[src/rtl/seq_stepper.sv]
// seq_stepper: registered up/down sequencer over a programmable cyclic table.
// Index, direction and wrap pulse are flops; the table value is a combinational
// lookup of the registered index. Supports wrap and bounce modes, a clamped
// synchronous index load, and an asynchronous active-high reset.
module seq_stepper #(
    parameter int                         STEPS      = 6,
    parameter int                         VAL_W      = 3,
    parameter logic [STEPS*VAL_W-1:0]     SEQ_VALUES = 18'o265333,
    localparam int                        IDX_W      = (STEPS > 1) ? $clog2(STEPS) : 1
) (
    input  logic             clk,
    input  logic             reset,
    input  logic             step,
    input  logic             down,
    input  logic             mode_bounce,
    input  logic             load,
    input  logic [IDX_W-1:0] load_idx,
    output logic [IDX_W-1:0] idx,
    output logic [VAL_W-1:0] value,
    output logic             dir,
    output logic             wrap
);

    // Table end points and the indices a bounce lands on after reversing.
    // With a single entry every move lands back on index 0.
    localparam logic [IDX_W-1:0] LAST_IDX  = IDX_W'(STEPS - 1);
    localparam logic [IDX_W-1:0] BOUNCE_HI = (STEPS > 1) ? IDX_W'(STEPS - 2) : '0;
    localparam logic [IDX_W-1:0] BOUNCE_LO = (STEPS > 1) ? IDX_W'(1) : '0;

    logic [IDX_W-1:0] idx_q, idx_d;
    logic             dir_q, dir_d;
    logic             wrap_q, wrap_d;

    logic             at_last;
    logic             at_first;

    assign at_last  = (idx_q == LAST_IDX);
    assign at_first = (idx_q == '0);

    // Next-state selection: load beats step, step beats hold.
    always_comb begin
        // NOTE: every output of this block gets a default first so no path leaves
        // a signal unassigned, which would otherwise infer a latch.
        idx_d  = idx_q;
        dir_d  = dir_q;
        wrap_d = 1'b0;

        if (load) begin
            // Clamp out-of-range codes so idx never holds an unreachable value.
            idx_d = (load_idx > LAST_IDX) ? LAST_IDX : load_idx;
        end else if (step) begin
            if (!mode_bounce) begin
                // Wrap mode: the direction input drives this move and is recorded.
                dir_d = down;
                if (!down) begin
                    if (at_last) begin
                        idx_d  = '0;
                        wrap_d = 1'b1;
                    end else begin
                        idx_d = idx_q + IDX_W'(1);
                    end
                end else begin
                    if (at_first) begin
                        idx_d  = LAST_IDX;
                        wrap_d = 1'b1;
                    end else begin
                        idx_d = idx_q - IDX_W'(1);
                    end
                end
            end else begin
                // Bounce mode: the stored direction decides; reverse at the ends.
                if (!dir_q) begin
                    if (at_last) begin
                        idx_d  = BOUNCE_HI;
                        dir_d  = 1'b1;
                        wrap_d = 1'b1;
                    end else begin
                        idx_d = idx_q + IDX_W'(1);
                    end
                end else begin
                    if (at_first) begin
                        idx_d  = BOUNCE_LO;
                        dir_d  = 1'b0;
                        wrap_d = 1'b1;
                    end else begin
                        idx_d = idx_q - IDX_W'(1);
                    end
                end
            end
        end
    end

    // State register with asynchronous active-high reset.
    always_ff @(posedge clk or posedge reset) begin
        // NOTE: sequential state uses non-blocking assignments so all flops update
        // together from values sampled at the same edge.
        if (reset) begin
            idx_q  <= '0;
            dir_q  <= 1'b0;
            wrap_q <= 1'b0;
        end else begin
            idx_q  <= idx_d;
            dir_q  <= dir_d;
            wrap_q <= wrap_d;
        end
    end

    // Table lookup of the registered index; no added latency.
    always_comb begin
        value = '0;
        for (int i = 0; i < STEPS; i++) begin
            if (idx_q == IDX_W'(i)) begin
                value = SEQ_VALUES[i*VAL_W +: VAL_W];
            end
        end
    end

    assign idx  = idx_q;
    assign dir  = dir_q;
    assign wrap = wrap_q;

endmodule

[config.mk]
export PLATFORM = asap7
export DESIGN_NAME = seq_stepper
export DESIGN_NICKNAME = d
export VERILOG_FILES = /design/src/rtl/seq_stepper.sv
export SDC_FILE = /design/constraint.sdc
export NUM_CORES = 1
export LEC_CHECK = 0
export BUFFER_PORTS_ARGS = -buffer_cell BUFx2_ASAP7_75t_R
export CAP_MARGIN = 20
export CORE_AREA = 1 1 5.1 5.3
export CORNER = BC
export DETAILED_ROUTE_END_ITERATION = 8
export DIE_AREA = 0 0 6.1 6.3
export PLACE_DENSITY = 0.74
export SLEW_MARGIN = 20
export SYNTH_ARGS = -nofsm -noshare
export SYNTH_HDL_FRONTEND = slang
export SYNTH_SLANG_ARGS = --single-unit
[constraint.sdc]
# times in ps, capacitances in fF
create_clock -name clk -period 183 [get_ports clk]
set_clock_uncertainty 15 [all_clocks]
set_input_delay 27.45 -clock clk [delete_from_list [all_inputs] [get_ports clk]]
set_output_delay 27.45 -clock clk [all_outputs]
set_load 1 [all_outputs]
==> flow_summary.toml, run 1 <==
[global_route]
grt_max_degree = 8
grt-busiest-layer = "M3"
use_m3 = 0.1115
grtUsagem4 = 0.02638
grt_pass1_vias = 692
grt_usage = 0.05490
grt_pass1_wl_um = 270
grt.m2_usage = 0.1115
grt-ovfl-total = 0

[timing]
setup_viol = 1
hold_ws_ps = 1.388
rsz0062_at_grt = "true"
layout_setup_ws_ps = -3.202
timing.final.crit_share = 1.017
post-route-min-period_ps = 186.2
max_freq_mhz = 5371
final-max-slew-violation-count = 0
slew_headroom = 0.9051
hold_viol = 0
tns_ps = -3.202
worst_pin_slew_ps = 30.35

[worst_setup_path]
worst-setup-path-type = "reg2out"
worst_setup_path_end_kind = "primary output"
cp_max_fo = 4
max_stage_delay_ps = 48
cp_slowest_cell = "DFFASRHQNx1"
r2r_setup_slack_ps = 1
worstPathRequired_ps = 141
worstRegToRegCells = 6
startpoint_type = "flop"
worstReg2RegEnd = "idx[2]$_DFFE_PP0P_"
rr_startpoint = "idx[0]$_DFFE_PP0P_"
arrival_ps = 144
crit_top_cell = "BUFx3"
cp_top_family = "flip-flops"
crit_chain = "BUFx3 -> BUFx6f -> NOR2x2 -> AO21x1 -> BUFx3"
worstPathBufferInverterCount = 3

[drt]
avgRoutedWirePerCell_um = 1.214
drt_first_pass_iters = 2
wl_m2_um = 53
drc = 0
wl_m4_um = 17
initialDrtViolationCount = 11
routed_via_density = 5.484
num_vias = 691
dr_wl_m3_um = 77
wl_um = 153
ant_nets = 0

[cts]
clkSinkCount = 5
cts_buffer_depth = 2
cts_buffers = 3
cts_tree = "done"
h-tree-depth = 1
clk_latency_ps = 26
path_clk_slew_ps = 9
cts-root-buf = "BUFx2"

[synthesis]
ys.flop_type = "DFFASRHQNx1"
synthDistinctLibCells = 27
synthCells = 64
yosysWarnings = 1
avgSynthCellArea_sq_um = 0.1205
yosysSeqAreaShare = 0.2457
synthesis.area_sq_um = 7.713
async_reset_ff_frac = 1.000
ys_ff_latch = 5

[status]
violations = "negative setup slack"
status = "finished with violations"

[die]
io_pins = 17
die_w_um = 6.100
core_sq_um = 16.40
die-area_sq_um = 38.43
initial_core_util = 0.4702
rows = 15
die_y_um = 6.300

[power_and_ir_drop]
p_leak_uw = 0.006249
internal-power_uw = 127.5
clock_power_share = 0.225
pwr-share-comb = 0.558
power_density_mw_per_mm2 = 18190
ir_worst_vdd_mv = 3.548
sw_frac_of_total = 0.3613
netSwitchingPower_uw = 72.15
seqPwrFrac = 0.216

[layout]
stdcell_count = 126
syn_to_final_growth_pct = 42.34
drive_above_1_share = 0.5417
finalNetCount = 106
diodes = 0

[placement]
portBuffers = 16
hpwl_um = 122.5
placed_cells = 116
gp_congestion = 0.4744

[run]
cap_violations = 0

[worst_hold_path]
min_path_type = "in2async"
-- layout make-up --
cell class                 count  area (sq um)
inverter                      13        0.9769
timing repair buffer          27         2.245
clock buffer                   4        0.2916
fill                         107         5.424
multi-input combinational     42         4.476
tap                           30        0.8748
sequential                     5         1.895
tie                            5        0.2187
-- worst min-delay path, delay by kind of cell --
kind                   cells  cell delay [ps]
buffers and inverters      3               36
-- metal layers --
metal / vias to the layer above / share of wire
M7: - / 0
M6: 0 / 0
M5: 0 / 0.033
M4: 10 / 0.11
M3: 45 / 0.50
M2: 362 / 0.35
M1: 274 / -
-- logic make-up after synthesis --
logic type                Yosys count  share of synthesized area
DFF                                 5                     0.2457
AOI/OAI and AO/OA                  17                     0.2476
xor gates and xnor gates            1                    0.02079
buffers and inverters              16                     0.1758
other                               1                   0.005671
and+or+nand+nor                    24                     0.3043
-- power by group through the flow --
stage / sequential [uW] / clock, uW / combinational (uW)
floorplan: 43.2 / 0 / 75.0
global placement: 47.4 / 0 / 96.2
detailed placement: 47.7 / 0 / 96.4
CTS: 43.1 / 45.1 / 112
global route: 43.5 / 48.1 / 116
finish: 43.2 / 45.0 / 112
-- stage by stage --
stage	cell area, sq um	utilization	setup slack [ps]	power, uW
final	10.98	0.6693	-3.202	199.7
after detailed placement	10.10	0.6160	3.154	144.1
after global placement	10.10	0.6160	4.940	143.7
after CTS	10.98	0.6693	-2.654	199.9
after floorplan	7.888	-	10.70	118.2
after global routing	10.98	0.6693	-7.743	207.8
-- timing repair --
| action | CTS | global route |
|---|---|---|
| gates resized for setup | 2 | 0 |
| hold buffers | 1 | 0 |
| endpoints found under the hold margin | 5 | 0 |
| setup endpoints to repair | 1 | 4 |
| pin swaps | 2 | 3 |
| setup buffers | 5 | 0 |
-- cell usage after synthesis, drive strengths merged (2+ instances only) --
library cell | instances | area share
AND2 | 7 | 0.079
OR3 | 5 | 0.064
OA21 | 2 | 0.026
AO21 | 6 | 0.068
INV | 12 | 0.070
NOR3 | 2 | 0.042
AND3 | 2 | 0.023
NOR2 | 4 | 0.045
BUF | 3 | 0.049
AO32 | 2 | 0.030
DFFASRHQN | 5 | 0.25
OA211 | 3 | 0.045
-- how the worst max path moves through the flow --
stage	endpoint	slack, ps	startpoint	cells after the start
global placement	dir$_DFFE_PP0P_	5	idx[0]$_DFFE_PP0P_	6
detailed placement	idx[2]$_DFFE_PP0P_	3	idx[1]$_DFFE_PP0P_	5
finish	value[2]	-3	idx[1]$_DFFE_PP0P_	5
floorplan	idx[2]$_DFFE_PP0P_	11	idx[2]$_DFFE_PP0P_	5
global route	value[2]	-8	idx[1]$_DFFE_PP0P_	5
CTS	value[2]	-3	idx[1]$_DFFE_PP0P_	5
-- cell usage in the layout, fill, tap and decap left out, drive strengths merged, types with 2 or more instances in the layout --
master,Yosys,routed
OA211,3,3
AND2,7,7
BUF,3,31
INV,12,12
AO21,6,6
OR3,5,5
OA21,2,2
AND3,2,2
AO32,2,2
NOR3,2,2
NOR2,4,4
TIEHI,1,5
DFFASRHQN,5,5
-- flip-flops by register name, summed over array words and instances (netlist names) --
name	flops
dir	1
idx	3
wrap	1
Power figures use the tool's default switching activity.
==> run 2: changes to the inputs <==
clock period = 180 ps   (was 183 ps; I/O delays follow)
==> run 2 against run 1 <==
Against the previous run:
- the flow still finishes with violations (negative setup slack)
- combinational power hardly changed
- sequential share of layout area down 0.25 points
- global-route usage up 0.33 points
- cell area increased by 1.5%
- via count is 0.43% higher
- first-iteration DRC count increased by 18%
- utilization grew 0.98 points
- critical path depth rose by 1
- wire length increased by 7.8%
- non-clock buffer count is the same
- sequential cell count unchanged
- sequential power up 2%
- largest cell class unchanged
==> flow_summary.toml, run 2 (same netlist as run 1, synthesis figures left out) <==
[drt]
avgRoutedWirePerCell_um = 1.310
wl_um = 165
num_vias = 694
drt_first_pass_iters = 4
ant_nets = 0
wl_m2_um = 55
routed_via_density = 5.508
dr_wl_m3_um = 84
initialDrtViolationCount = 13
wl_m4_um = 16
drc = 0

[timing]
tns_ps = -0.8482
setup_viol = 1
post-route-min-period_ps = 180.8
slew_headroom = 0.8956
layout_setup_ws_ps = -0.8482
hold_viol = 0
final-max-slew-violation-count = 0
timing.final.crit_share = 1.005
hold_ws_ps = 6.505
rsz0062_at_grt = "true"
max_freq_mhz = 5530
worst_pin_slew_ps = 33.41

[global_route]
grt_max_degree = 8
grt_pass1_wl_um = 275
grt_usage = 0.05819
grt-ovfl-total = 0
grt_pass1_vias = 650

[layout]
stdcell_count = 126
syn_to_final_growth_pct = 44.42
mostFrequentLayoutCells = "BUFx2 (19), INVx1 (11), BUFx3 (8)"
final_common_cell = "BUFx2"
drive_above_1_share = 0.5313
finalNetCount = 106
diodes = 0
largest_reg_flops = 3
fill_cells = 102

[worst_setup_path]
arrival_ps = 190
worst-setup-path-type = "reg2reg"
cp_max_fo = 6
cp_slowest_cell = "DFFASRHQNx1"
worstRegToRegCells = 6
crit_chain = "BUFx3 -> AND3x1 -> INVx1 -> OA211x2 -> OR3x1 -> AO221x2"
worst_setup_path_end_kind = "flop"
worstPathRequired_ps = 189
startpoint_type = "flop"
max_stage_delay_ps = 45

[worst_hold_path]
worstHoldPathCells = 2
min_path_type = "in2reg"

[die]
die-area_sq_um = 38.43
core_sq_um = 16.40
die_w_um = 6.100
rows = 15
die_y_um = 6.300
initial_core_util = 0.4702
io_pins = 17

[cts]
clk_latency_ps = 27
h-tree-depth = 1
cts_buffers = 3
cts_tree = "done"
cts-root-buf = "BUFx2"
clkSinkCount = 5
cts_buffer_depth = 2
path_clk_slew_ps = 11

[placement]
gp_congestion = 0.4747
portBuffers = 16
placed_cells = 116
hpwl_um = 128.7

[power_and_ir_drop]
ir_worst_vdd_mv = 4.784
p_leak_uw = 0.006414
power_density_mw_per_mm2 = 21120

[run]
cap_violations = 0

[status]
status = "finished with violations"
violations = "negative setup slack"
==> run 2: cell count changes in the layout (fill, tap and decap cells not counted) <==
cell / change
BUFx3: -1
NOR2x1: +1
BUFx12: +1
BUFx6f: +1
NOR2x2: -1
BUFx2: -1
==> run 2: cell type report <==
| cell class | instances | area [sq um] | share of cell area |
|---|---|---|---|
| multi-input cells | 42 | 4.418 | 0.3966 |
| repair buffers | 27 | 2.304 | 0.2068 |
| flip-flops and latches | 5 | 1.895 | 0.1702 |
| inverters | 13 | 0.9769 | 0.08770 |
| well taps | 30 | 0.8748 | 0.07853 |
| clock buffers | 4 | 0.4520 | 0.04058 |
| tie cells | 5 | 0.2187 | 0.01963 |
==> run 2: repair_timing <==
item,in CTS,in global routing
hold buffers,2,0
hold endpoints to repair,5,0
setup buffers,4,1
endpoints found under the setup margin,4,5
gates resized for setup,1,4
pin swaps,2,3
==> run 2: where the power goes <==
group | internal (uW) | switching (uW) | total, uW
clock | 59.2 | 20.2 | 79.4
sequential | 39.2 | 4.90 | 44.1
combinational | 60.6 | 51.0 | 112
total | 159 | 76.2 | 235
==> run 2: layer usage <==
metal / vias to the layer above / global-route usage / share of wire
M1: 274 / - / -
M2: 364 / 0.1167 / 0.33
M3: 46 / 0.1155 / 0.51
M4: 10 / 0.02064 / 0.097
M5: 0 / 0.03156 / 0.048
M6: 0 / 0 / 0
M7: - / 0 / 0
==> run 2: worst max-delay path, delay by kind of cell (launching register included) <==
family	cells	cell delay, ps
buffers and inverters	2	27
AO/OA/AOI/OAI	2	48
flip-flops	1	45
AND/OR/NAND/NOR	2	41
==> run 2: final timing paths <==
check	slack, ps	start	to
min	7	load_idx[2]	idx[2]$_DFFE_PP0P_
min in group asynchronous	11	reset	idx[2]$_DFFE_PP0P_
max	-0.8	idx[0]$_DFFE_PP0P_	idx[2]$_DFFE_PP0P_
min reg2reg	47	dir$_DFFE_PP0P_	dir$_DFFE_PP0P_
max reg2reg	-0.8	idx[0]$_DFFE_PP0P_	idx[2]$_DFFE_PP0P_
max in group asynchronous	127	reset	idx[1]$_DFFE_PP0P_
==> run 2: metrics by stage <==
step                power (uW)  area, sq um  setup slack [ps]  utilization
finish                   235.3        11.14           -0.8482       0.6791
global route             242.5        11.14            -4.433       0.6791
CTS                      230.7        10.92            0.3024       0.6658
detailed placement       145.0        10.05            0.2042       0.6124
global placement         144.4        10.05             1.633       0.6124
floorplan                120.2        7.888             7.702            -
==> run 3: changes to the inputs <==
SETUP_SLACK_MARGIN = 30.0   (was not set)
==> run 3 against run 2 <==
Against the previous run:
- the run still ends with negative setup slack unresolved
- sequential power about the same
- combinational power up 24%
- fmax down 2.0%
- first-iteration DRC count down 77%
- critical path depth down 1
- wire length up 5.5%
- clock-buffer cell count unchanged
==> flow_summary.toml, run 3 (same netlist as run 1, synthesis figures left out) <==
[die]
io_pins = 17
die_y_um = 6.300
die_w_um = 6.100
die-area_sq_um = 38.43
rows = 15
initial_core_util = 0.4702
core_sq_um = 16.40

[drt]
initialDrtViolationCount = 3
wl_um = 174
ant_nets = 0
drt_first_pass_iters = 2
num_vias = 732
drc = 0
routed_via_density = 5.545
avgRoutedWirePerCell_um = 1.318

[placement]
placed_cells = 117
post_dp_cell_area_sq_um = 10.25
hpwl_um = 123.9
portBuffers = 16
gp_congestion = 0.5225

[layout]
final_common_cell = "BUFx2"
mostFrequentLayoutCells = "BUFx2 (17), BUFx3 (12), INVx1 (9)"
stdcell_count = 132
drive_above_1_share = 0.5784
stdcell_area_sq_um = 11.97
syn_to_final_growth_pct = 55.20
largest_reg_flops = 3
finalNetCount = 112
diodes = 0

[global_route]
grt_pass1_vias = 721
grt_usage = 0.05759
grt_max_degree = 8
grt_pass1_wl_um = 284
grt-ovfl-total = 0

[cts]
path_clk_slew_ps = 9
cts_buffers = 3
cts_buffer_depth = 2
h-tree-depth = 1
clk_latency_ps = 26
clkSinkCount = 5
cts-root-buf = "BUFx2"
cts_tree = "done"

[worst_setup_path]
arrival_ps = 143
worst-setup-path-type = "reg2out"
startpoint_type = "flop"
worst_setup_path_end_kind = "primary output"
worstPathRequired_ps = 138
cp_max_fo = 4

[timing]
tns_ps = -7.534
worst_pin_slew_ps = 44.81
final-max-slew-violation-count = 0
hold_ws_ps = 0.9068
layout_setup_ws_ps = -4.626
slew_headroom = 0.8600
rsz0062_at_grt = "true"
timing.final.crit_share = 1.026
max_freq_mhz = 5416
hold_viol = 0
post-route-min-period_ps = 184.6
setup_viol = 3

[status]
violations = "negative setup slack"
status = "finished with violations"

[power_and_ir_drop]
power_density_mw_per_mm2 = 19160
ir_worst_vdd_mv = 4.352
p_leak_uw = 0.007373
total_power_uw = 229.3

[run]
cap_violations = 0

[worst_hold_path]
min_path_type = "in2async"
==> run 3: report_power, final <==
part / internal, uW / leakage [uW] / switching, uW
Clock: 29.1 / 0.000174 / 17.6
Sequential: 39.3 / 0.000568 / 4.69
Combinational: 80.2 / 0.00663 / 58.4
Total: 149 / 0.00737 / 80.7
==> run 3: final timing paths <==
check	startpoint	endpoint	slack [ps]	cells past startpoint
worst max-delay path	idx[0]$_DFFE_PP0P_	value[2]	-5	5
worst min-delay path	reset	dir$_DFFE_PP0P_	0.9	3
worst max register to register	idx[2]$_DFFE_PP0P_	idx[2]$_DFFE_PP0P_	-0.1	5
worst min register to register	dir$_DFFE_PP0P_	dir$_DFFE_PP0P_	59	3
max in group asynchronous	reset	idx[0]$_DFFE_PP0P_	139	3
min in group clk	load_idx[2]	idx[2]$_DFFE_PP0P_	8	2
==> run 3: final cells by class <==
type,count,area [sq um]
tie,5,0.2187
tap,30,0.8748
fill,92,4.432
timing repair buffer,33,3.164
inverter,13,1.050
sequential,5,1.895
clock buffer,4,0.2916
multi-input combinational,42,4.476
==> run 3: worst max-delay path: stages (launching register included) <==
cell and delay (ps):
DFFASRHQNx1 50, NAND2x1 15, BUFx3 16, NOR2x1 7
AO21x1 16, BUFx3 13
==> run 3: repair_timing <==
| item | CTS | global route |
|---|---|---|
| hold endpoints to repair | 5 | 0 |
| setup buffers | 6 | 3 |
| hold buffers | 1 | 0 |
| pin swaps | 7 | 2 |
| gates cloned | 1 | 0 |
| resized for setup | 14 | 4 |
| setup endpoints to repair | 9 | 12 |
==> run 3: metal layers <==
layer / wire length [um] / vias to the layer above / GRT usage
M7: 0 / - / 0
M6: 0 / 0 / 0
M5: 7 / 0 / 0.02612
M4: 20 / 8 / 0.01491
M3: 90 / 49 / 0.1147
M2: 55 / 389 / 0.1247
M1: - / 286 / -
==> run 3: through the flow <==
step	worst slack (ps)	utilization
global route	-9.339	0.7298
global placement	6.234	0.6249
finish	-4.626	0.7298
detailed placement	6.976	0.6249
floorplan	9.563	-
CTS	-3.767	0.7049
